<file path="config.mk">
export PLATFORM = ihp-sg13g2
export DESIGN_NAME = tlc_multiphase
export DESIGN_NICKNAME = d
export VERILOG_FILES = /design/src/rtl/tlc_pkg.sv /design/src/rtl/tlc_ped_channel.sv /design/src/rtl/tlc_multiphase.sv
export SDC_FILE = /design/constraint.sdc
export NUM_CORES = 1
export LEC_CHECK = 0
export BUFFER_PORTS_ARGS = -buffer_cell sg13g2_buf_1
export CAP_MARGIN = 20
export CORE_MARGIN = 17
export CORE_UTILIZATION = 55
export CTS_CLUSTER_SIZE = 7
export DETAILED_ROUTE_END_ITERATION = 6
export GPL_TIMING_DRIVEN = 0
export MAX_ROUTING_LAYER = Metal4
export PLACE_DENSITY_LB_ADDON = 0.08
export SETUP_SLACK_MARGIN = 0.2
export SYNTH_ARGS = -nofsm -noshare
export SYNTH_HDL_FRONTEND = slang
export SYNTH_SLANG_ARGS = --single-unit
</file>
<file path="constraint.sdc">
create_clock -name clk -period 1.9 [get_ports clk]
set_input_delay 0.38 -clock clk [delete_from_list [all_inputs] [get_ports clk]]
set_output_delay 0.38 -clock clk [all_outputs]
set_load 0.005 [all_outputs]
</file>
<file path="src/rtl/tlc_pkg.sv">
// Shared definitions for the multiphase traffic light controller:
// lamp encodings, controller states and round-robin phase selection.
package tlc_pkg;

   // Per-phase lamp encoding, ordered {G,Y,R}
   localparam logic [2:0] LIGHT_GREEN  = 3'b100;
   localparam logic [2:0] LIGHT_YELLOW = 3'b010;
   localparam logic [2:0] LIGHT_RED    = 3'b001;
   localparam logic [2:0] LIGHT_DARK   = 3'b000;

   typedef enum logic [1:0] {
      ALL_RED = 2'd0,
      GREEN   = 2'd1,
      YELLOW  = 2'd2,
      FLASH   = 2'd3
   } tlc_state_e;

   // Pick the first phase with demand, scanning cur+1 .. cur+n (mod n).
   // The current phase comes last, so a lone demand on it re-serves it.
   // Without any demand the next phase in order is recalled.
   function automatic logic [2:0] next_phase(input logic [2:0] cur,
                                             input logic [7:0] demand,
                                             input int         n);
      logic [2:0] sel;
      logic [2:0] idx;
      sel = 3'((int'(cur) + 1) % n);
      // Walk backwards so the nearest demanding phase is written last
      for (int k = 8; k >= 1; k--) begin
         if (k <= n) begin
            idx = 3'((int'(cur) + k) % n);
            if (demand[idx]) begin
               sel = idx;
            end
         end
      end
      return sel;
   endfunction

endpackage

</file>
<file path="src/rtl/tlc_ped_channel.sv">
// One pedestrian channel: a lock-out counter after each walk interval
// and the latched call that requests service for this phase.
module tlc_ped_channel
   import tlc_pkg::*;
#(
   parameter int PED_DELAY_TIME = 50
) (
   input  logic clk,
   input  logic rst_n,
   input  logic ped_req,
   input  logic walk,
   input  logic green_entry,
   output logic ped_latch
);

   localparam int CW = (PED_DELAY_TIME < 1) ? 1 : $clog2(PED_DELAY_TIME + 1);
   localparam logic [CW-1:0] DELAY_MAX = CW'(PED_DELAY_TIME);

   logic [CW-1:0] delay_cnt_reg;
   logic          ped_latch_reg;

   // Lock-out counter: held at zero while walking, then counts up and saturates
   always_ff @(posedge clk or negedge rst_n) begin
      if (!rst_n) begin
         delay_cnt_reg <= DELAY_MAX;
      end else if (walk) begin
         delay_cnt_reg <= '0;
      end else if (delay_cnt_reg != DELAY_MAX) begin
         delay_cnt_reg <= delay_cnt_reg + 1'b1;
      end
   end

   // Call latch: serving the phase clears it, and that clear beats a new press
   always_ff @(posedge clk or negedge rst_n) begin
      if (!rst_n) begin
         ped_latch_reg <= 1'b0;
      end else if (green_entry) begin
         ped_latch_reg <= 1'b0;
      end else if (ped_req && !walk && (delay_cnt_reg == DELAY_MAX)) begin
         ped_latch_reg <= 1'b1;
      end
   end

   assign ped_latch = ped_latch_reg;

endmodule

</file>
<file path="src/rtl/tlc_multiphase.sv">
// N-phase demand-actuated traffic light controller with pedestrian calls,
// early green termination and a flashing-red fallback.
module tlc_multiphase
   import tlc_pkg::*;
#(
   parameter int NUM_PHASES        = 4,
   parameter int TIMER_W           = 16,
   parameter int YELLOW_TIME       = 30,
   parameter int ALL_RED_TIME      = 5,
   parameter int MIN_GREEN_TIME    = 50,
   parameter int PED_DELAY_TIME    = 50,
   parameter int FLASH_HALF_PERIOD = 10
) (
   input  logic                            clk,
   input  logic                            rst_n,
   input  logic [NUM_PHASES*TIMER_W-1:0]   green_time_cfg,
   input  logic [NUM_PHASES-1:0]           veh_req,
   input  logic [NUM_PHASES-1:0]           ped_req,
   input  logic                            flash_mode,
   output logic [NUM_PHASES*3-1:0]         light,
   output logic [NUM_PHASES-1:0]           walk,
   output logic [$clog2(NUM_PHASES)-1:0]   active_phase,
   output logic                            in_flash
);

   localparam int PW = $clog2(NUM_PHASES);
   localparam int FW = $clog2(FLASH_HALF_PERIOD) + 1;

   tlc_state_e          state_reg, state_next;
   logic [TIMER_W-1:0]  timer_reg, timer_next;
   logic [TIMER_W-1:0]  green_len_reg, green_len_next;
   logic [PW-1:0]       active_reg, active_next;
   logic [FW-1:0]       flash_cnt_reg;
   logic                flash_dark_reg;

   logic [PW-1:0]         sel_phase;
   logic [TIMER_W-1:0]    sel_cfg;
   logic [TIMER_W-1:0]    cfg_arr [NUM_PHASES];
   logic [NUM_PHASES-1:0] ped_latch;
   logic [NUM_PHASES-1:0] green_entry;
   logic                  green_start;
   logic                  ped_other;

   // Candidate phase for the next green and its configured duration
   assign sel_phase = PW'(next_phase(3'(active_reg), 8'(veh_req | ped_latch), NUM_PHASES));
   assign sel_cfg   = cfg_arr[sel_phase];

   // A waiting pedestrian on any phase other than the one being served
   assign ped_other = |(ped_latch & ~(NUM_PHASES'(1) << active_reg));

   // Next-state logic, green entry and timer update
   always_comb begin
      state_next     = state_reg;
      active_next    = active_reg;
      green_len_next = green_len_reg;
      green_start    = 1'b0;
      case (state_reg)
         ALL_RED: begin
            if (timer_reg == TIMER_W'(ALL_RED_TIME - 1)) begin
               if (flash_mode) begin
                  state_next = FLASH;
               end else begin
                  state_next     = GREEN;
                  active_next    = sel_phase;
                  green_len_next = (sel_cfg == '0) ? TIMER_W'(1) : sel_cfg;
                  green_start    = 1'b1;
               end
            end
         end
         GREEN: begin
            if ((timer_reg == green_len_reg - 1'b1) || flash_mode ||
                (ped_other && (timer_reg >= TIMER_W'(MIN_GREEN_TIME - 1)))) begin
               state_next = YELLOW;
            end
         end
         YELLOW: begin
            if (timer_reg == TIMER_W'(YELLOW_TIME - 1)) begin
               state_next = ALL_RED;
            end
         end
         FLASH: begin
            if (!flash_mode) begin
               state_next = ALL_RED;
            end
         end
         default: state_next = ALL_RED;
      endcase
      timer_next = (state_next != state_reg) ? '0 : timer_reg + 1'b1;
   end

   // Controller state register
   always_ff @(posedge clk or negedge rst_n) begin
      if (!rst_n) begin
         state_reg     <= ALL_RED;
         timer_reg     <= '0;
         active_reg    <= PW'(NUM_PHASES - 1);
         green_len_reg <= TIMER_W'(1);
      end else begin
         state_reg     <= state_next;
         timer_reg     <= timer_next;
         active_reg    <= active_next;
         green_len_reg <= green_len_next;
      end
   end

   // Flash cadence: restarts on RED at every entry into FLASH
   always_ff @(posedge clk or negedge rst_n) begin
      if (!rst_n) begin
         flash_cnt_reg  <= '0;
         flash_dark_reg <= 1'b0;
      end else if (state_reg != FLASH) begin
         flash_cnt_reg  <= '0;
         flash_dark_reg <= 1'b0;
      end else if (flash_cnt_reg == FW'(FLASH_HALF_PERIOD - 1)) begin
         flash_cnt_reg  <= '0;
         flash_dark_reg <= ~flash_dark_reg;
      end else begin
         flash_cnt_reg  <= flash_cnt_reg + 1'b1;
      end
   end

   genvar gi;
   generate
      for (gi = 0; gi < NUM_PHASES; gi++) begin : g_phase
         logic [2:0] head;

         assign cfg_arr[gi]     = green_time_cfg[gi*TIMER_W +: TIMER_W];
         assign green_entry[gi] = green_start && (sel_phase == PW'(gi));
         assign walk[gi]        = (state_reg == GREEN) && (active_reg == PW'(gi));

         // Signal head for this phase
         always_comb begin
            head = LIGHT_RED;
            if (state_reg == FLASH) begin
               head = flash_dark_reg ? LIGHT_DARK : LIGHT_RED;
            end else if (active_reg == PW'(gi)) begin
               if (state_reg == GREEN) begin
                  head = LIGHT_GREEN;
               end else if (state_reg == YELLOW) begin
                  head = LIGHT_YELLOW;
               end
            end
         end

         assign light[gi*3 +: 3] = head;

         tlc_ped_channel #(
            .PED_DELAY_TIME (PED_DELAY_TIME)
         ) u_ped (
            .clk         (clk),
            .rst_n       (rst_n),
            .ped_req     (ped_req[gi]),
            .walk        (walk[gi]),
            .green_entry (green_entry[gi]),
            .ped_latch   (ped_latch[gi])
         );
      end
   endgenerate

   assign active_phase = active_reg;
   assign in_flash     = (state_reg == FLASH);

endmodule

</file>
<file path="ihp-sg13g2_excerpts/config.mk">
# Some lines of ihp-sg13g2/config.mk
# The design's config.mk overrides what is set with ?=.
export DONT_USE_CELLS += \
sg13g2_lgcp_1 \
sg13g2_sighold \
sg13g2_slgcp_1 \
sg13g2_dfrbp_2
export IO_PLACER_V ?= Metal2
export IO_PLACER_H ?= Metal3
export MIN_ROUTING_LAYER    ?= Metal2
export MAX_ROUTING_LAYER    ?= Metal5
</file>
<file path="ihp-sg13g2_excerpts/tech.lef">
# Some lines of ihp-sg13g2/lef/sg13g2_tech.lef
LAYER Metal2
  TYPE ROUTING ;
  DIRECTION VERTICAL ;
  PITCH 0.48 ;
  WIDTH 0.20 ;
END Metal2
LAYER Metal3
  TYPE ROUTING ;
  DIRECTION HORIZONTAL ;
  PITCH 0.42 ;
  WIDTH 0.20 ;
END Metal3
LAYER Metal4
  TYPE ROUTING ;
  DIRECTION VERTICAL ;
  PITCH 0.48 ;
  WIDTH 0.20 ;
END Metal4
LAYER Metal5
  TYPE ROUTING ;
  DIRECTION HORIZONTAL ;
  PITCH 0.42 ;
  WIDTH 0.20 ;
END Metal5
# Some lines of ihp-sg13g2/lef/sg13g2_stdcell.lef
SITE CoreSite
  CLASS CORE ;
  SIZE 0.48 BY 3.78 ;
END CoreSite
</file>
<file path="ihp-sg13g2_excerpts/setRC.tcl">
# Some lines of ihp-sg13g2/setRC.tcl
# Resistance in kohm and capacitance in pF, per um of wire. Final timing uses extracted values instead.
set_layer_rc -layer Metal2 -resistance 2.53519E-03 -capacitance 1.69121E-04
set_layer_rc -layer Metal3 -resistance 1.54329E-03 -capacitance 1.82832E-04
set_layer_rc -layer Metal4 -resistance 6.31424E-04 -capacitance 1.66454E-04
set_layer_rc -layer Metal5 -resistance 6.84051E-04 -capacitance 8.57431E-05
set_wire_rc -signal -resistance 2.07259E-03 -capacitance 1.73072E-04
set_wire_rc -clock -resistance 2.48603E-03 -capacitance 1.44812E-04
</file>
<file path="ihp-sg13g2_excerpts/cells.lib">
/* An excerpt, not the whole library; the values are those that the flow read. It holds, for a
   selection of cell families, the type with the most total area after synthesis of run 1. Some
   cells of the worst setup path after synthesis of run 1 are included. Some of that path's arcs
   have their delay table, with only the index points near the path's slews and loads. Where several
   tables fit an arc's edges, the slowest sets its delay; tables that set no delay on this path are
   left out. Further tables are examples, with their first few index points only. Other cells,
   attributes and tables are omitted. */
/* ihp-sg13g2/lib/sg13g2_stdcell_typ_1p20V_25C.lib */
library (sg13g2_stdcell_typ_1p20V_25C) {
  delay_model : table_lookup;
  capacitive_load_unit (1,pf);
  leakage_power_unit : "1pW";
  time_unit : "1ns";
  voltage_unit : "1V";
  nom_temperature : 25;
  nom_voltage : 1.2;
  operating_conditions (sg13g2_stdcell_typ_1p20V_25C) {
    process : 1;
    temperature : 25;
    voltage : 1.2;
  }
  power_lut_template (POWER_7x7ds1) {
    variable_1 : input_transition_time;
    variable_2 : total_output_net_capacitance;
  }
  lu_table_template (TIMING_DELAY_7x7ds1) {
    variable_1 : input_net_transition;
    variable_2 : total_output_net_capacitance;
  }
  power_lut_template (passive_POWER_7x1ds1) {
    variable_1 : input_transition_time;
  }
  cell (sg13g2_a21o_1) {
    area : 12.7008;
    pin (X) {
      direction : "output";
      function : "((A1*A2)+B1)";
      max_capacitance : 0.3;
      timing () {
        related_pin : "A1";
        timing_sense : positive_unate;
        timing_type : combinational;
        when : "!B1";
        cell_fall (TIMING_DELAY_7x7ds1) {
          index_1 ("0.0186, 0.0966");
          index_2 ("0.001, 0.0234");
          values ( \
            "0.0920313, 0.15567", \
            "0.121914, 0.18623" \
          );
        }
      }
    }
    pin (A1) {
      direction : "input";
      capacitance : 0.00271758;
    }
    pin (A2) {
      direction : "input";
      capacitance : 0.00280734;
    }
    pin (B1) {
      direction : "input";
      capacitance : 0.00263163;
    }
  }
  cell (sg13g2_a221oi_1) {
    area : 14.5152;
    pin (Y) {
      direction : "output";
      function : "!((A1*A2)+(B1*B2)+C1)";
      max_capacitance : 0.3;
      timing () {
        related_pin : "A2";
        timing_sense : negative_unate;
        timing_type : combinational;
        when : "(A1 * B1 * !B2 * !C1)";
        cell_rise (TIMING_DELAY_7x7ds1) {
          index_1 ("0.0186, 0.0966, 0.174");
          index_2 ("0.001, 0.0234");
          values ( \
            "0.118621, 0.318279", \
            "0.148888, 0.349803", \
            "0.16945, 0.373222" \
          );
        }
      }
    }
    pin (A1) {
      direction : "input";
      capacitance : 0.00296655;
    }
    pin (A2) {
      direction : "input";
      capacitance : 0.00300247;
    }
    pin (B1) {
      direction : "input";
      capacitance : 0.00292453;
    }
    pin (B2) {
      direction : "input";
      capacitance : 0.00302059;
    }
    pin (C1) {
      direction : "input";
      capacitance : 0.0028559;
    }
  }
  cell (sg13g2_and2_1) {
    area : 9.072;
    cell_leakage_power : 137.61;
    pin (X) {
      direction : "output";
      function : "(A*B)";
      max_capacitance : 0.3;
    }
    pin (A) {
      direction : "input";
      capacitance : 0.00254256;
    }
    pin (B) {
      direction : "input";
      capacitance : 0.00253612;
    }
  }
  cell (sg13g2_buf_2) {
    area : 9.072;
    pin (X) {
      direction : "output";
      function : "A";
      max_capacitance : 0.6;
      timing () {
        related_pin : "A";
        timing_sense : positive_unate;
        timing_type : combinational;
        cell_fall (TIMING_DELAY_7x7ds1) {
          index_1 ("0.0186, 0.0966, 0.174");
          index_2 ("0.001, 0.0468, 0.078");
          values ( \
            "0.0610477, 0.122568, 0.157706", \
            "0.0973287, 0.160149, 0.195372", \
            "0.121182, 0.185907, 0.221283" \
          );
        }
      }
    }
    pin (A) {
      direction : "input";
      capacitance : 0.00261926;
    }
  }
  cell (sg13g2_dfrbpq_1) {
    area : 48.9888;
    cell_leakage_power : 510.516;
    pin (Q) {
      direction : "output";
      function : "IQ";
      max_capacitance : 0.3;
    }
    pin (CLK) {
      direction : "input";
      capacitance : 0.00276968;
      internal_power () {
        rise_power (passive_POWER_7x1ds1) {
          index_1 ("0.0186, 0.0966, 0.174");
          values ( \
            "0.0110468, 0.0106605, 0.0106869" \
          );
        }
      }
    }
    pin (D) {
      direction : "input";
      capacitance : 0.00141962;
    }
    pin (RESET_B) {
      direction : "input";
      capacitance : 0.00508666;
    }
    ff (IQ,IQN) {
      clear : "RESET_B'";
      clocked_on : "CLK";
      next_state : "D";
    }
  }
  cell (sg13g2_mux2_1) {
    area : 18.144;
    cell_leakage_power : 246.339;
    pin (X) {
      direction : "output";
      function : "(!S*A0)+(S*A1)";
      max_capacitance : 0.3;
    }
    pin (A0) {
      direction : "input";
      capacitance : 0.00278055;
    }
    pin (A1) {
      direction : "input";
      capacitance : 0.00288461;
    }
    pin (S) {
      direction : "input";
      capacitance : 0.00505031;
    }
  }
  cell (sg13g2_nand4_1) {
    area : 10.8864;
    pin (Y) {
      direction : "output";
      function : "!(A*B*C*D)";
      max_capacitance : 0.3;
      timing () {
        related_pin : "A";
        timing_sense : negative_unate;
        timing_type : combinational;
        cell_fall (TIMING_DELAY_7x7ds1) {
          index_1 ("0.0186, 0.0966, 0.174, 0.3294");
          index_2 ("0.001, 0.0234");
          values ( \
            "0.0571422, 0.23621", \
            "0.0832838, 0.269501", \
            "0.101703, 0.302745", \
            "0.128065, 0.362824" \
          );
        }
      }
    }
    pin (A) {
      direction : "input";
      capacitance : 0.00287103;
    }
    pin (B) {
      direction : "input";
      capacitance : 0.00301034;
    }
    pin (C) {
      direction : "input";
      capacitance : 0.00302907;
    }
    pin (D) {
      direction : "input";
      capacitance : 0.00299934;
    }
  }
  cell (sg13g2_nor2_1) {
    area : 7.2576;
    cell_leakage_power : 82.9235;
    pin (Y) {
      direction : "output";
      function : "!(A+B)";
      max_capacitance : 0.3;
    }
    pin (A) {
      direction : "input";
      capacitance : 0.00304068;
    }
    pin (B) {
      direction : "input";
      capacitance : 0.00291906;
    }
  }
  cell (sg13g2_nor4_1) {
    area : 10.8864;
    pin (Y) {
      direction : "output";
      function : "!(A+B+C+D)";
      max_capacitance : 0.3;
      timing () {
        related_pin : "B";
        timing_sense : negative_unate;
        timing_type : combinational;
        cell_rise (TIMING_DELAY_7x7ds1) {
          index_1 ("0.0186, 0.0966");
          index_2 ("0.001, 0.0234");
          values ( \
            "0.110973, 0.377816", \
            "0.136035, 0.404107" \
          );
        }
      }
    }
    pin (A) {
      direction : "input";
      capacitance : 0.00298675;
    }
    pin (B) {
      direction : "input";
      capacitance : 0.003003;
    }
    pin (C) {
      direction : "input";
      capacitance : 0.00297233;
    }
    pin (D) {
      direction : "input";
      capacitance : 0.00283259;
    }
  }
  cell (sg13g2_o21ai_1) {
    area : 9.072;
    pin (Y) {
      direction : "output";
      function : "!((A1+A2)*B1)";
      max_capacitance : 0.3;
      timing () {
        related_pin : "A1";
        timing_sense : negative_unate;
        timing_type : combinational;
        cell_fall (TIMING_DELAY_7x7ds1) {
          index_1 ("0.0966, 0.174");
          index_2 ("0.001, 0.0234");
          values ( \
            "0.0732122, 0.176555", \
            "0.089886, 0.206298" \
          );
        }
      }
    }
    pin (A1) {
      direction : "input";
      capacitance : 0.00337155;
    }
    pin (A2) {
      direction : "input";
      capacitance : 0.0033406;
    }
    pin (B1) {
      direction : "input";
      capacitance : 0.00320963;
    }
  }
  cell (sg13g2_or2_1) {
    area : 9.072;
    pin (X) {
      direction : "output";
      function : "(A+B)";
      max_capacitance : 0.3;
      timing () {
        related_pin : "B";
        timing_sense : positive_unate;
        timing_type : combinational;
        cell_fall (TIMING_DELAY_7x7ds1) {
          index_1 ("0.0186, 0.0966");
          index_2 ("0.001, 0.0234, 0.039");
          values ( \
            "0.0860163, 0.150795, 0.186651", \
            "0.117977, 0.183621, 0.219802" \
          );
        }
      }
    }
    pin (A) {
      direction : "input";
      capacitance : 0.00246875;
    }
    pin (B) {
      direction : "input";
      capacitance : 0.00229712;
    }
  }
  cell (sg13g2_xnor2_1) {
    area : 14.5152;
    cell_leakage_power : 194.767;
    pin (Y) {
      direction : "output";
      function : "!(A^B)";
      max_capacitance : 0.3;
      internal_power () {
        related_pin : "B";
        rise_power (POWER_7x7ds1) {
          index_1 ("0.0186, 0.0966");
          index_2 ("0.001, 0.0234");
          values ( \
            "0.00795466, 0.0079216", \
            "0.00761747, 0.00777512" \
          );
        }
      }
    }
    pin (A) {
      direction : "input";
      capacitance : 0.00562179;
    }
    pin (B) {
      direction : "input";
      capacitance : 0.00508831;
    }
  }
}
</file>
== Yosys cells after proc, flatten, opt, wreduce, memory -nomap -nowiden ==
Cells that the tools add are included.

* Bits of input ports: 75
* Logic and storage cells: 164
* Bits in read-only memories: 0
* Register bits after elaboration: 70
* Bits in writable memories: 0
* Bits in latches: 0
* Memories kept: 0
* Output and inout port bits: 19

* $mul: 0
* Reductions and logical operators: 42
* Bitwise operators: 10
* Shift operators: 1
* Magnitude comparators: 6
* Multiplexer cells: 57
* Add/subtract/negate cells: 11
* Divide/modulo/power cells: 0
* Equal/unequal tests: 23

{| class="wikitable"
|+ Operator list
! kind !! number
|-
| $mux 16 || 4
|-
| $mux 6 || 8
|-
| $bmux 16 s2 || 1
|-
| $mux 3 || 9
|-
| $add 6x1->6 const B || 4
|-
| $eq 6x6->1 const B || 4
|-
| $ne 6x6->1 const B || 4
|-
| $mux 2 || 10
|-
| $mux 1 || 18
|-
| $reduce_bool 2->1 || 9
|-
| $logic_and 1x1->1 || 17
|-
| $add 16x1->16 const B || 1
|-
| $eq 16x16->1 || 1
|-
| $eq 16x3->1 const B || 1
|-
| $eq 16x5->1 const B || 1
|-
| $ge 16x6->1 const B || 1
|-
| $logic_not 16->1 || 1
|-
| $lt 3x4->1 const B || 4
|-
| $sub 16x1->16 const B || 1
|-
| $bmux 1 s3 || 4
|-
| $eq 2x2->1 const B || 6
|-
| $mux 5 || 2
|-
| $pmux 2 s4 || 1
|-
| $reduce_or 2->1 || 4
|-
| 20 further kinds || 34
|}

== Depth between registers and ports, before layout ==
Gate-level depths: netlist of run 1.

* Depth in word-level cells: 15
* Depth in mapped cells: 12
* Gate-level depth less buffers: 8

== Hierarchy ==
A second synthesis of run 1 with hierarchy kept.

* Cell total of the unflattened synthesis: 474
* Area total of the unflattened synthesis: 7946.9 sq um

{| class="wikitable"
|+ Modules (own cells, without submodules)
! module !! instances !! cells an instance !! sequential area each (sq um) !! area each (sq um)
|-
| tlc_multiphase || 1 || 351 || 2057.5 || 5664.4
|-
| tlc_ped_channel (g_phase[0].u_ped ...) || 3 || 31 || 342.9 || 571.5
|-
| tlc_ped_channel (g_phase[3].u_ped) || 1 || 30 || 342.9 || 567.9
|}

== Least setup slack after synthesis of run 1 ==
Ideal clock, no wire load.

* Kind: in2reg
* Start point: input port veh_req[1]
* End point: register green_len_reg[0]
* Arrival time: 1.540 ns
* Stages on the path: 10
* Path buffers: 2
* Library setup time: 0.119 ns
* Required time: 1.781 ns
* Path slack: 0.241 ns
* Cells stage by stage: or2_1 -> a221oi_1 -> o21ai_1 -> buf_2 -> buf_2 -> a221oi_1 -> a21oi_1 -> nor4_1 -> nand4_1 -> a21o_1

* Cells in the longest elaborated chain, start to end: 13
* Elaborated cells between the ends (all ways): 19
* Classes of those cells: mux: 16; bitwise: 2; reduce/logical: 1

{| class="wikitable"
|+ RTL lines
! what !! line !! RTL
|-
| start: declaration || tlc_multiphase.sv:17 || <nowiki>input logic [NUM_PHASES-1:0] veh_req,</nowiki>
|-
| $or 4x4->4 * || tlc_multiphase.sv:45 || <nowiki>assign sel_phase = PW'(next_phase(3'(active_reg), 8'(veh_req | ped_latch), NUM_PHASES));</nowiki>
|-
| $bmux 1 s3 || tlc_pkg.sv:31 || <nowiki>if (demand[idx]) begin</nowiki>
|-
| $mux 1 (not written as such) || tlc_pkg.sv:31 ||
|-
| $mux 2 (3 in series) || tlc_pkg.sv:31 ||
|-
| $mux 2 * || tlc_pkg.sv:31 ||
|-
| $not 2->3 (not written as such) * || tlc_multiphase.sv:46 || <nowiki>assign sel_cfg = cfg_arr[sel_phase];</nowiki>
|-
| $bmux 16 s2 * || tlc_multiphase.sv:46 ||
|-
| $mux 16 (not written as such) * (2 in series) || tlc_multiphase.sv:46 ||
|-
| $logic_not 16->1 || tlc_multiphase.sv:65 || <nowiki>green_len_next = (sel_cfg == '0) ? TIMER_W'(1) : sel_cfg;</nowiki>
|-
| $mux 16 * || tlc_multiphase.sv:65 ||
|-
| end signal: assignment || tlc_multiphase.sv:102 || <nowiki>green_len_reg <= green_len_next;</nowiki>
|-
| end: declaration || tlc_multiphase.sv:31 || <nowiki>logic [TIMER_W-1:0] green_len_reg, green_len_next;</nowiki>
|}

Every way passes the cells marked *; elsewhere a longest branch is shown, timed or not. The select of a mux whose other input is x is not followed.
A chain may end at the register's enable or synchronous reset.

== Worst setup path after layout of run 1 ==
* Start point: register green_len_reg[0]
* End point: register timer_reg[14]

* Cells in the longest elaborated chain, start to end: 8

{| class="wikitable"
|+ RTL lines
! what !! line !! RTL
|-
| $sub 16x1->16 || tlc_multiphase.sv:71 || <nowiki>if ((timer_reg == green_len_reg - 1'b1) || flash_mode ||</nowiki>
|-
| $eq 16x16->1 || tlc_multiphase.sv:71 ||
|-
| $logic_or 1x1->1 (2 in series) || tlc_multiphase.sv:71 ||
|-
| $mux 2 || tlc_multiphase.sv:71 ||
|-
| $pmux 2 s4 || tlc_multiphase.sv:57 || <nowiki>case (state_reg)</nowiki>
|-
| $ne 2x2->1 || tlc_multiphase.sv:88 || <nowiki>timer_next = (state_next != state_reg) ? '0 : timer_reg + 1'b1;</nowiki>
|-
| $mux 16 || tlc_multiphase.sv:88 ||
|-
| named net timer_next[14] || tlc_multiphase.sv:30 || <nowiki>logic [TIMER_W-1:0] timer_reg, timer_next;</nowiki>
|-
| end signal: assignment || tlc_multiphase.sv:100 || <nowiki>timer_reg <= timer_next;</nowiki>
|-
| end: declaration || tlc_multiphase.sv:30 ||
|}

The timed path passes the listed nets, and every way through them passes these cells.

== The excerpt's cells in the synthesized netlist of run 1 ==
{| class="wikitable"
|+ Instances and area
! library cell !! number !! area of all instances (sq um)
|-
| dfrbpq_1 || 70 || 3429.2
|-
| xnor2_1 || 26 || 377.4
|-
| nor2_1 || 47 || 341.1
|-
| mux2_1 || 18 || 326.6
|-
| and2_1 || 34 || 308.4
|-
| a221oi_1 || 15 || 217.7
|-
| o21ai_1 || 19 || 172.4
|-
| nand4_1 || 13 || 141.5
|-
| buf_2 || 12 || 108.9
|-
| nor4_1 || 10 || 108.9
|-
| a21o_1 || 8 || 101.6
|-
| or2_1 || 5 || 45.4
|-
| other types (25) || 247 || 2747.9
|-
| all cells || 524 || 8426.9
|}

== Worst setup path after synthesis of run 1, arc by arc ==
Ideal clock, no wire load.

* Kind: in2reg
* Arrival at the input port: 0.3800 ns

{| class="wikitable"
|+ Arcs
! library cell !! pins !! edge in and out !! slew at the input (ns) !! fanout !! output load (pF) !! cell delay (ns)
|-
| or2_1 || B to X || fall to fall || 0.0000 || 3 || 0.0092 || 0.1020
|-
| a221oi_1 || A2 to Y || fall to rise || 0.0461 || 2 || 0.0059 || 0.1733
|-
| o21ai_1 || A1 to Y || rise to fall || 0.1432 || 1 || 0.0026 || 0.0911
|-
| buf_2 || A to X || fall to fall || 0.0495 || 4 || 0.0137 || 0.0926
|-
| buf_2 || A to X || fall to fall || 0.0350 || 10 || 0.0337 || 0.1128
|-
| a221oi_1 || A2 to Y || fall to rise || 0.0633 || 1 || 0.0030 || 0.1534
|-
| a21oi_1 || B1 to Y || rise to fall || 0.1082 || 2 || 0.0058 || 0.0631
|-
| nor4_1 || B to Y || fall to rise || 0.0734 || 1 || 0.0029 || 0.1513
|-
| nand4_1 || A to Y || rise to fall || 0.1167 || 1 || 0.0027 || 0.1027
|-
| a21o_1 || A1 to X || fall to fall || 0.0832 || 1 || 0.0014 || 0.1180
|}

* Arrival time: 1.5403 ns
* Required time: 1.7812 ns
* Path slack: 0.2409 ns

==> impl_metrics.ini, run 1 <==
[global_routing]
grt_overflow = 0
grt_max_degree = 17
grt_pass1_vias = 4354
grt_usage_pct = 13.0
grt_pass1_wl_mm = 26.8
antenna_found_initial = 0

[final_layout]
areaGrowthSynthToFinish_pct = 24.2
multi_input_area_um2 = 4360
nets = 773
final_area_um2 = 10500
fillerInstances = 719
fin_cells = 706
insertedDiodeCount = 0
largest_reg_flops = 24
seq_area_um2 = 3440
final_layout_size_suffix_gt1_share_pct = 17.6

[drt]
metal3RoutedLength_mm = 7.39
topRoutingLayerUsed = Metal4
vias = 4214
drt_wl_total_mm = 16.8
first_pass_iters = 4
wl_metal2_mm = 8.84
wl_metal4_um = 597
drtIter0Drc = 316
wl_per_cell_um = 23.8
drc = 0
ant_nets = 0
vias_per_cell = 5.97

[die]
die_x_um = 158
taps = 0
start_util_pct = 56.5
io_pins = 94
fp.coreArea_um2 = 14900
die_h_um = 158
die-area_um2 = 24900
row_count = 32

[clocking]
cts_hold_buf = 0
cts_tree = done
cts_buffers = 17
clk_latency_ns = 0.33
clk_pin_slew_ns = 0.03
clock-sinks = 70
h-tree-depth = 4
root_buffer = buf_4
cts_buffer_depth = 2

[sta]
fmax_mhz = 519
setup-tns-final_ns = -0.164
layout_setup_ws_ns = -0.0254
relSlewSlack_pct = 87.5
final_hold_viol_count = 0
tightestPinTransition_ns = 0.313
grt_setup_unrepaired = yes
drv_fanout = 1
clock_skew_ns = 0.00361
slew_violations = 0
min_period_ns = 1.93
final-setup-viol-count = 9
min_period_over_period_pct = 101

[logic_synthesis]
yosysUniqueCellTypes = 37
ys_seq_area_share_pct = 40.7
syn_avg_cell_area_um2 = 16.1
ys_warn_count = 1
postSynthCellCount = 524
synth_area_leaders = dfrbpq_1, xnor2_1, nor2_1
syn_nets = 599
synth_top_area_cell = dfrbpq_1
syn-cell-area_um2 = 8430
synth_seq_cells = 70
synthFlopType = dfrbpq_1
synth_top_area_share_pct = 40.7

[min_path]
min_to = g_phase[1].u_ped.ped_latch
worst_hold_path.num_cells = 3
worstHoldStart = ped_req[1]
hold_path_class = input pin to register

[run_status]
violations = fanout limit, setup timing
status = finished with violations

[critical_path]
end_kind = register
rr_worst_depth = 15
critical_path_class = register to register
max_stage_delay_ns = 0.19
cpMostUsedCell = buf_16
arrival_ns = 2.14
r2r_slack_ns = -0.03
critPathTopFamily = simple AND/OR/NAND/NOR gates
path_cells = nor2b_2, buf_8, buf_16, nand4_1, buf_1, xnor2_1, nand3_1, nor4_2, nand4_1, buf_2, o21ai_1, buf_4, buf_16, buf_16, nor2_2
reg2reg_to = timer_reg[14]
cp.required_ns = 2.12
cp_num_buf_inv = 7
start_kind = register
rr_startpoint = green_len_reg[0]
crit_fanout = 8
cp_slowest_cell = dfrbpq_2

[placement]
hpwlAfterDp_mm = 13.1
dp_cells = 646
port_buffers = 92
place.gp.congestion = 0.759
place_ws_ns = -0.493
place_area_um2 = 9310

[run]
max-cap-violations = 0

[pwr]
leakage_uw = 0.352
power.density_nw_per_um2 = 723
finalPower_uw = 7560
vdd_ir_drop_max_mv = 17.3
layout make-up:
| type | instances | area share [%] |
|---|---|---|
| inverters | 22 | 1.27 |
| clock inverters | 10 | 0.520 |
| plain buffers | 47 | 6.83 |
| repair buffers | 155 | 13.1 |
| multi-input cells | 385 | 41.7 |
| clock buffers | 17 | 3.74 |
| flip-flops and latches | 70 | 32.8 |
layer usage:
| layer | GRT usage (%) | up-vias |
|---|---|---|
| Metal5 | - | - |
| Metal2 | 23.4 | 1853 |
| Metal3 | 14.7 | 125 |
| Metal1 | - | 2236 |
| Metal4 | 0.313 | 0 |
power breakdown:
group	internal [uW]	total, uW	switching (uW)
Clock	649	1050	404
Sequential	2780	3050	278
Combinational	1870	3450	1580
Total	5300	7560	2270
layout by cell type, fill, tap and decap left out, types with 16 or more instances in the layout:
cell type and instances:
xnor2_1 26, and2_1 33, o21ai_1 19, nor2_1 45, buf_8 34, nor3_1 17
inv_1 27, nand2_1 29, buf_1 149, mux2_1 18, buf_4 16, dfrbpq_1 66
xor2_1 20, a22oi_1 25
how the worst max path moves through the flow:
| stage | cells past startpoint | end | slack [ns] | from |
|---|---|---|---|---|
| floorplan | 10 | green_len_reg[0] | 0.24 | veh_req[1] |
| global placement | 1 | timer_reg[9] | -0.39 | rst_n |
| detailed placement | 13 | timer_reg[14] | -0.49 | green_len_reg[0] |
| CTS | 14 | timer_reg[13] | 0.03 | green_len_reg[0] |
| global route | 15 | timer_reg[14] | -0.17 | green_len_reg[0] |
| finish | 15 | timer_reg[14] | -0.03 | green_len_reg[0] |
kinds of logic (layout without fill, tap and decap cells):
family | Yosys count | count (layout) | share of synthesized area (%)
XOR/XNOR | 46 | 46 | 7.92
buffers and inverters | 69 | 251 | 8.81
AO/OA/AOI/OAI | 85 | 85 | 11.0
AND/OR/NAND/NOR | 231 | 231 | 25.9
multiplexers | 23 | 23 | 5.71
flip-flops | 70 | 70 | 40.7
through the flow:
| step | utilization [%] | hold WS [ns] |
|---|---|---|
| floorplan | - | 0.251 |
| detailed placement | 62.4 | 0.282 |
| finish | 70.1 | 0.232 |
| global route | 70.1 | 0.218 |
| CTS | 68.9 | 0.226 |
| global placement | 61.0 | 0.264 |
cell usage after synthesis (2+ instances only):
cell,number
buf_1,16
inv_1,22
buf_8,10
or3_1,10
nor2b_2,3
nor2_1,47
nand2_1,32
mux2_2,2
a21o_1,8
nor2_2,12
nand2b_1,3
a21oi_1,18
or2_1,5
xnor2_1,26
mux2_1,18
nor4_2,4
mux4_1,3
and4_2,2
or3_2,2
dfrbpq_1,70
a22oi_1,25
nor2b_1,15
nand3_1,15
buf_2,12
a221oi_1,15
xor2_1,20
nand4_1,13
nor3_2,2
or4_1,3
buf_4,8
nor3_1,17
and2_1,34
nor4_1,10
o21ai_1,19
worst register-to-register path: stages, from the launching register on:
cell and delay (ns):
dfrbpq_2 0.19, nor2b_2 0.11, buf_8 0.09, buf_16 0.06, nand4_1 0.19, buf_1 0.12, xnor2_1 0.10, nand3_1 0.13
nor4_2 0.16, nand4_1 0.12, buf_2 0.11, o21ai_1 0.12, buf_4 0.14, buf_16 0.08, buf_16 0.07, nor2_2 0.03
repair_timing:
action / in CTS / in global routing
setup endpoints to repair: 44 / 43
endpoints found under the hold margin: 0 / 0
pin swaps: 28 / 16
resized for setup: 54 / 20
setup buffers: 25 / 8
No activity file was read; power rests on OpenSTA's default activity.
==> run 2: changes to the inputs <==
Settings changed: CORE_MARGIN 17 to default, SKIP_LAST_GASP from default to 1.
==> run 2 against run 1 <==
Effect of this change: the run ends with fanout limit unresolved; total power rose by 1.8%; critical path depth did not move; clock skew rose by 0.00057 ns; non-clock buffer count rose by 19; sequential share of layout area fell by 0.44 points; count of clock-buffer cells in the layout did not move; combinational power rose by 4%; sequential power barely moved; routed wire length rose by 3.5%; register-to-register slack improved by 0.13 ns; critical endpoint is now timer_reg[7].
==> impl_metrics.ini, run 2 (synthesized netlist as in run 1, its figures left out) <==
[run_status]
status = finished with violations
violations = fanout limit

[critical_path]
max_stage_delay_ns = 0.22
critPathTopFamily = buffers and inverters
r2r_slack_ns = 0.11
rr_worst_depth = 15
end_kind = register
rr_startpoint = green_len_reg[0]
cp_num_buf_inv = 7
crit_fanout = 8
critical_path_class = register to register
cp.required_ns = 2.11
path_cells = nor2b_2, buf_8, buf_16, nand4_1, buf_2, nor4_2, mux2_2, o21ai_1, nand4_1, buf_2, o21ai_1, buf_4, buf_16, buf_16, nor2_2
reg2reg_to = timer_reg[7]
arrival_ns = 2.00
start_kind = register
cp_slowest_cell = mux2_2
cpMostUsedCell = buf_16

[placement]
port_buffers = 92
place.gp.congestion = 0.756
hpwlAfterDp_mm = 13.2

[sta]
worst_hold_slack_ns = 0.237
final_hold_viol_count = 0
final-setup-viol-count = 0
relSlewSlack_pct = 88.5
min_period_ns = 1.79
drv_fanout = 1
clock_skew_ns = 0.00418
grt_setup_unrepaired = yes
min_period_over_period_pct = 94.3
slew_violations = 0
fmax_mhz = 558
setup-tns-final_ns = 0
tightestPinTransition_ns = 0.289

[die]
fp.coreArea_um2 = 14900
die_h_um = 159
taps = 0
row_count = 32
die-area_um2 = 25200
io_pins = 94
start_util_pct = 56.5
die_x_um = 159

[min_path]
worst_hold_path.num_cells = 3
min_to = g_phase[2].u_ped.ped_latch
worstHoldStart = ped_req[2]
hold_path_class = input pin to register

[clocking]
clock-sinks = 70
cts_tree = done
clk_latency_ns = 0.33
clk_pin_slew_ns = 0.03
root_buffer = buf_4
cts_buffers = 17
h-tree-depth = 4
cts_buffer_depth = 2

[pwr]
clock_power_share_pct = 13.7
seqPwrFrac_pct = 39.7
leakage_uw = 0.346
internal_power_uw = 5350
p_comb_share_pct = 46.5
vdd_ir_drop_max_mv = 9.00
power_switching_uw = 2340
power.density_nw_per_um2 = 726
swShare_pct = 30.4
finalPower_uw = 7700

[global_routing]
grt_pass1_vias = 4381
grt_max_degree = 17
antenna_found_initial = 0
grt_pass1_wl_mm = 27.2
grt_usage_pct = 12.7
grt_overflow = 0

[drt]
wl_metal4_um = 706
wl_per_cell_um = 24.0
vias_per_cell = 5.98
drt_wl_total_mm = 17.4
vias = 4333
drc = 0
wl_metal2_mm = 9.11
ant_nets = 0
drtIter0Drc = 269
metal3RoutedLength_mm = 7.60
first_pass_iters = 4

[final_layout]
areaGrowthSynthToFinish_pct = 25.9
insertedDiodeCount = 0
mostFrequentLayoutCell = buf_1
largest_reg_flops = 24
nets = 792
final_layout_size_suffix_gt1_share_pct = 17.7
layout.cells.most_common_list = buf_1, dfrbpq_1, nor2_1, buf_8, and2_1

[run]
max-cap-violations = 0
## run 2: cell type report
| cell class | count | area [um2] |
|---|---|---|
| clock inverters | 10 | 54.4 |
| clock buffers | 17 | 392 |
| inverters | 22 | 136 |
| fillers | 701 | 4310 |
| plain buffers | 47 | 700 |
| flip-flops and latches | 70 | 3440 |
| repair buffers | 174 | 1520 |
| multi-input cells | 385 | 4370 |
## run 2: metal layers
metal	track usage, %	part of all wire [%]	vias to the layer above
Metal4	0.0892	4.1	0
Metal1	-	-	2268
Metal2	23.1	52	1930
Metal5	-	0	-
Metal3	14.3	44	135
## run 2: power by group through the flow
stage / sequential (uW) / combinational, uW / clock (uW)
after global routing: 3110 / 3880 / 1140
after CTS: 3060 / 3230 / 1080
final: 3060 / 3580 / 1060
after global placement: 3060 / 2570 / 0
after detailed placement: 3070 / 2720 / 0
after floorplan: 2990 / 2110 / 0
## run 2: worst reg2reg max path, stage by stage (launching register included)
cell and delay [ns]:
dfrbpq_2 0.19, nor2b_2 0.11, buf_8 0.08, buf_16 0.06
nand4_1 0.09, buf_2 0.12, nor4_2 0.14, mux2_2 0.22
o21ai_1 0.04, nand4_1 0.11, buf_2 0.11, o21ai_1 0.09
buf_4 0.13, buf_16 0.08, buf_16 0.07, nor2_2 0.03
## run 2: worst max path at each step
stage	from	endpoint	slack, ns	depth (start not counted)
after floorplan	veh_req[1]	green_len_reg[0]	0.24	10
after global placement	rst_n	timer_reg[10]	-0.42	1
after detailed placement	green_len_reg[0]	timer_reg[10]	-0.43	13
after CTS	green_len_reg[0]	timer_reg[7]	0.08	15
after global routing	green_len_reg[0]	timer_reg[10]	0.01	15
final	green_len_reg[0]	timer_reg[7]	0.11	15
## run 2: metrics by stage
step	setup slack, ns	area, um2	instances	utilization (%)
final	0.108	10600	725	71.1
after CTS	0.0768	10300	705	68.9
after global placement	-0.417	9100	616	61.0
after detailed placement	-0.427	9310	646	62.4
after global routing	0.0131	10600	725	71.1
after floorplan	0.241	8430	524	-
## run 2: what timing repair did
action                     CTS  global route
pin swaps                   25            24
hold buffers                 0             0
setup endpoints to repair   44            44
gates resized for setup     49            31
setup buffers               32            20
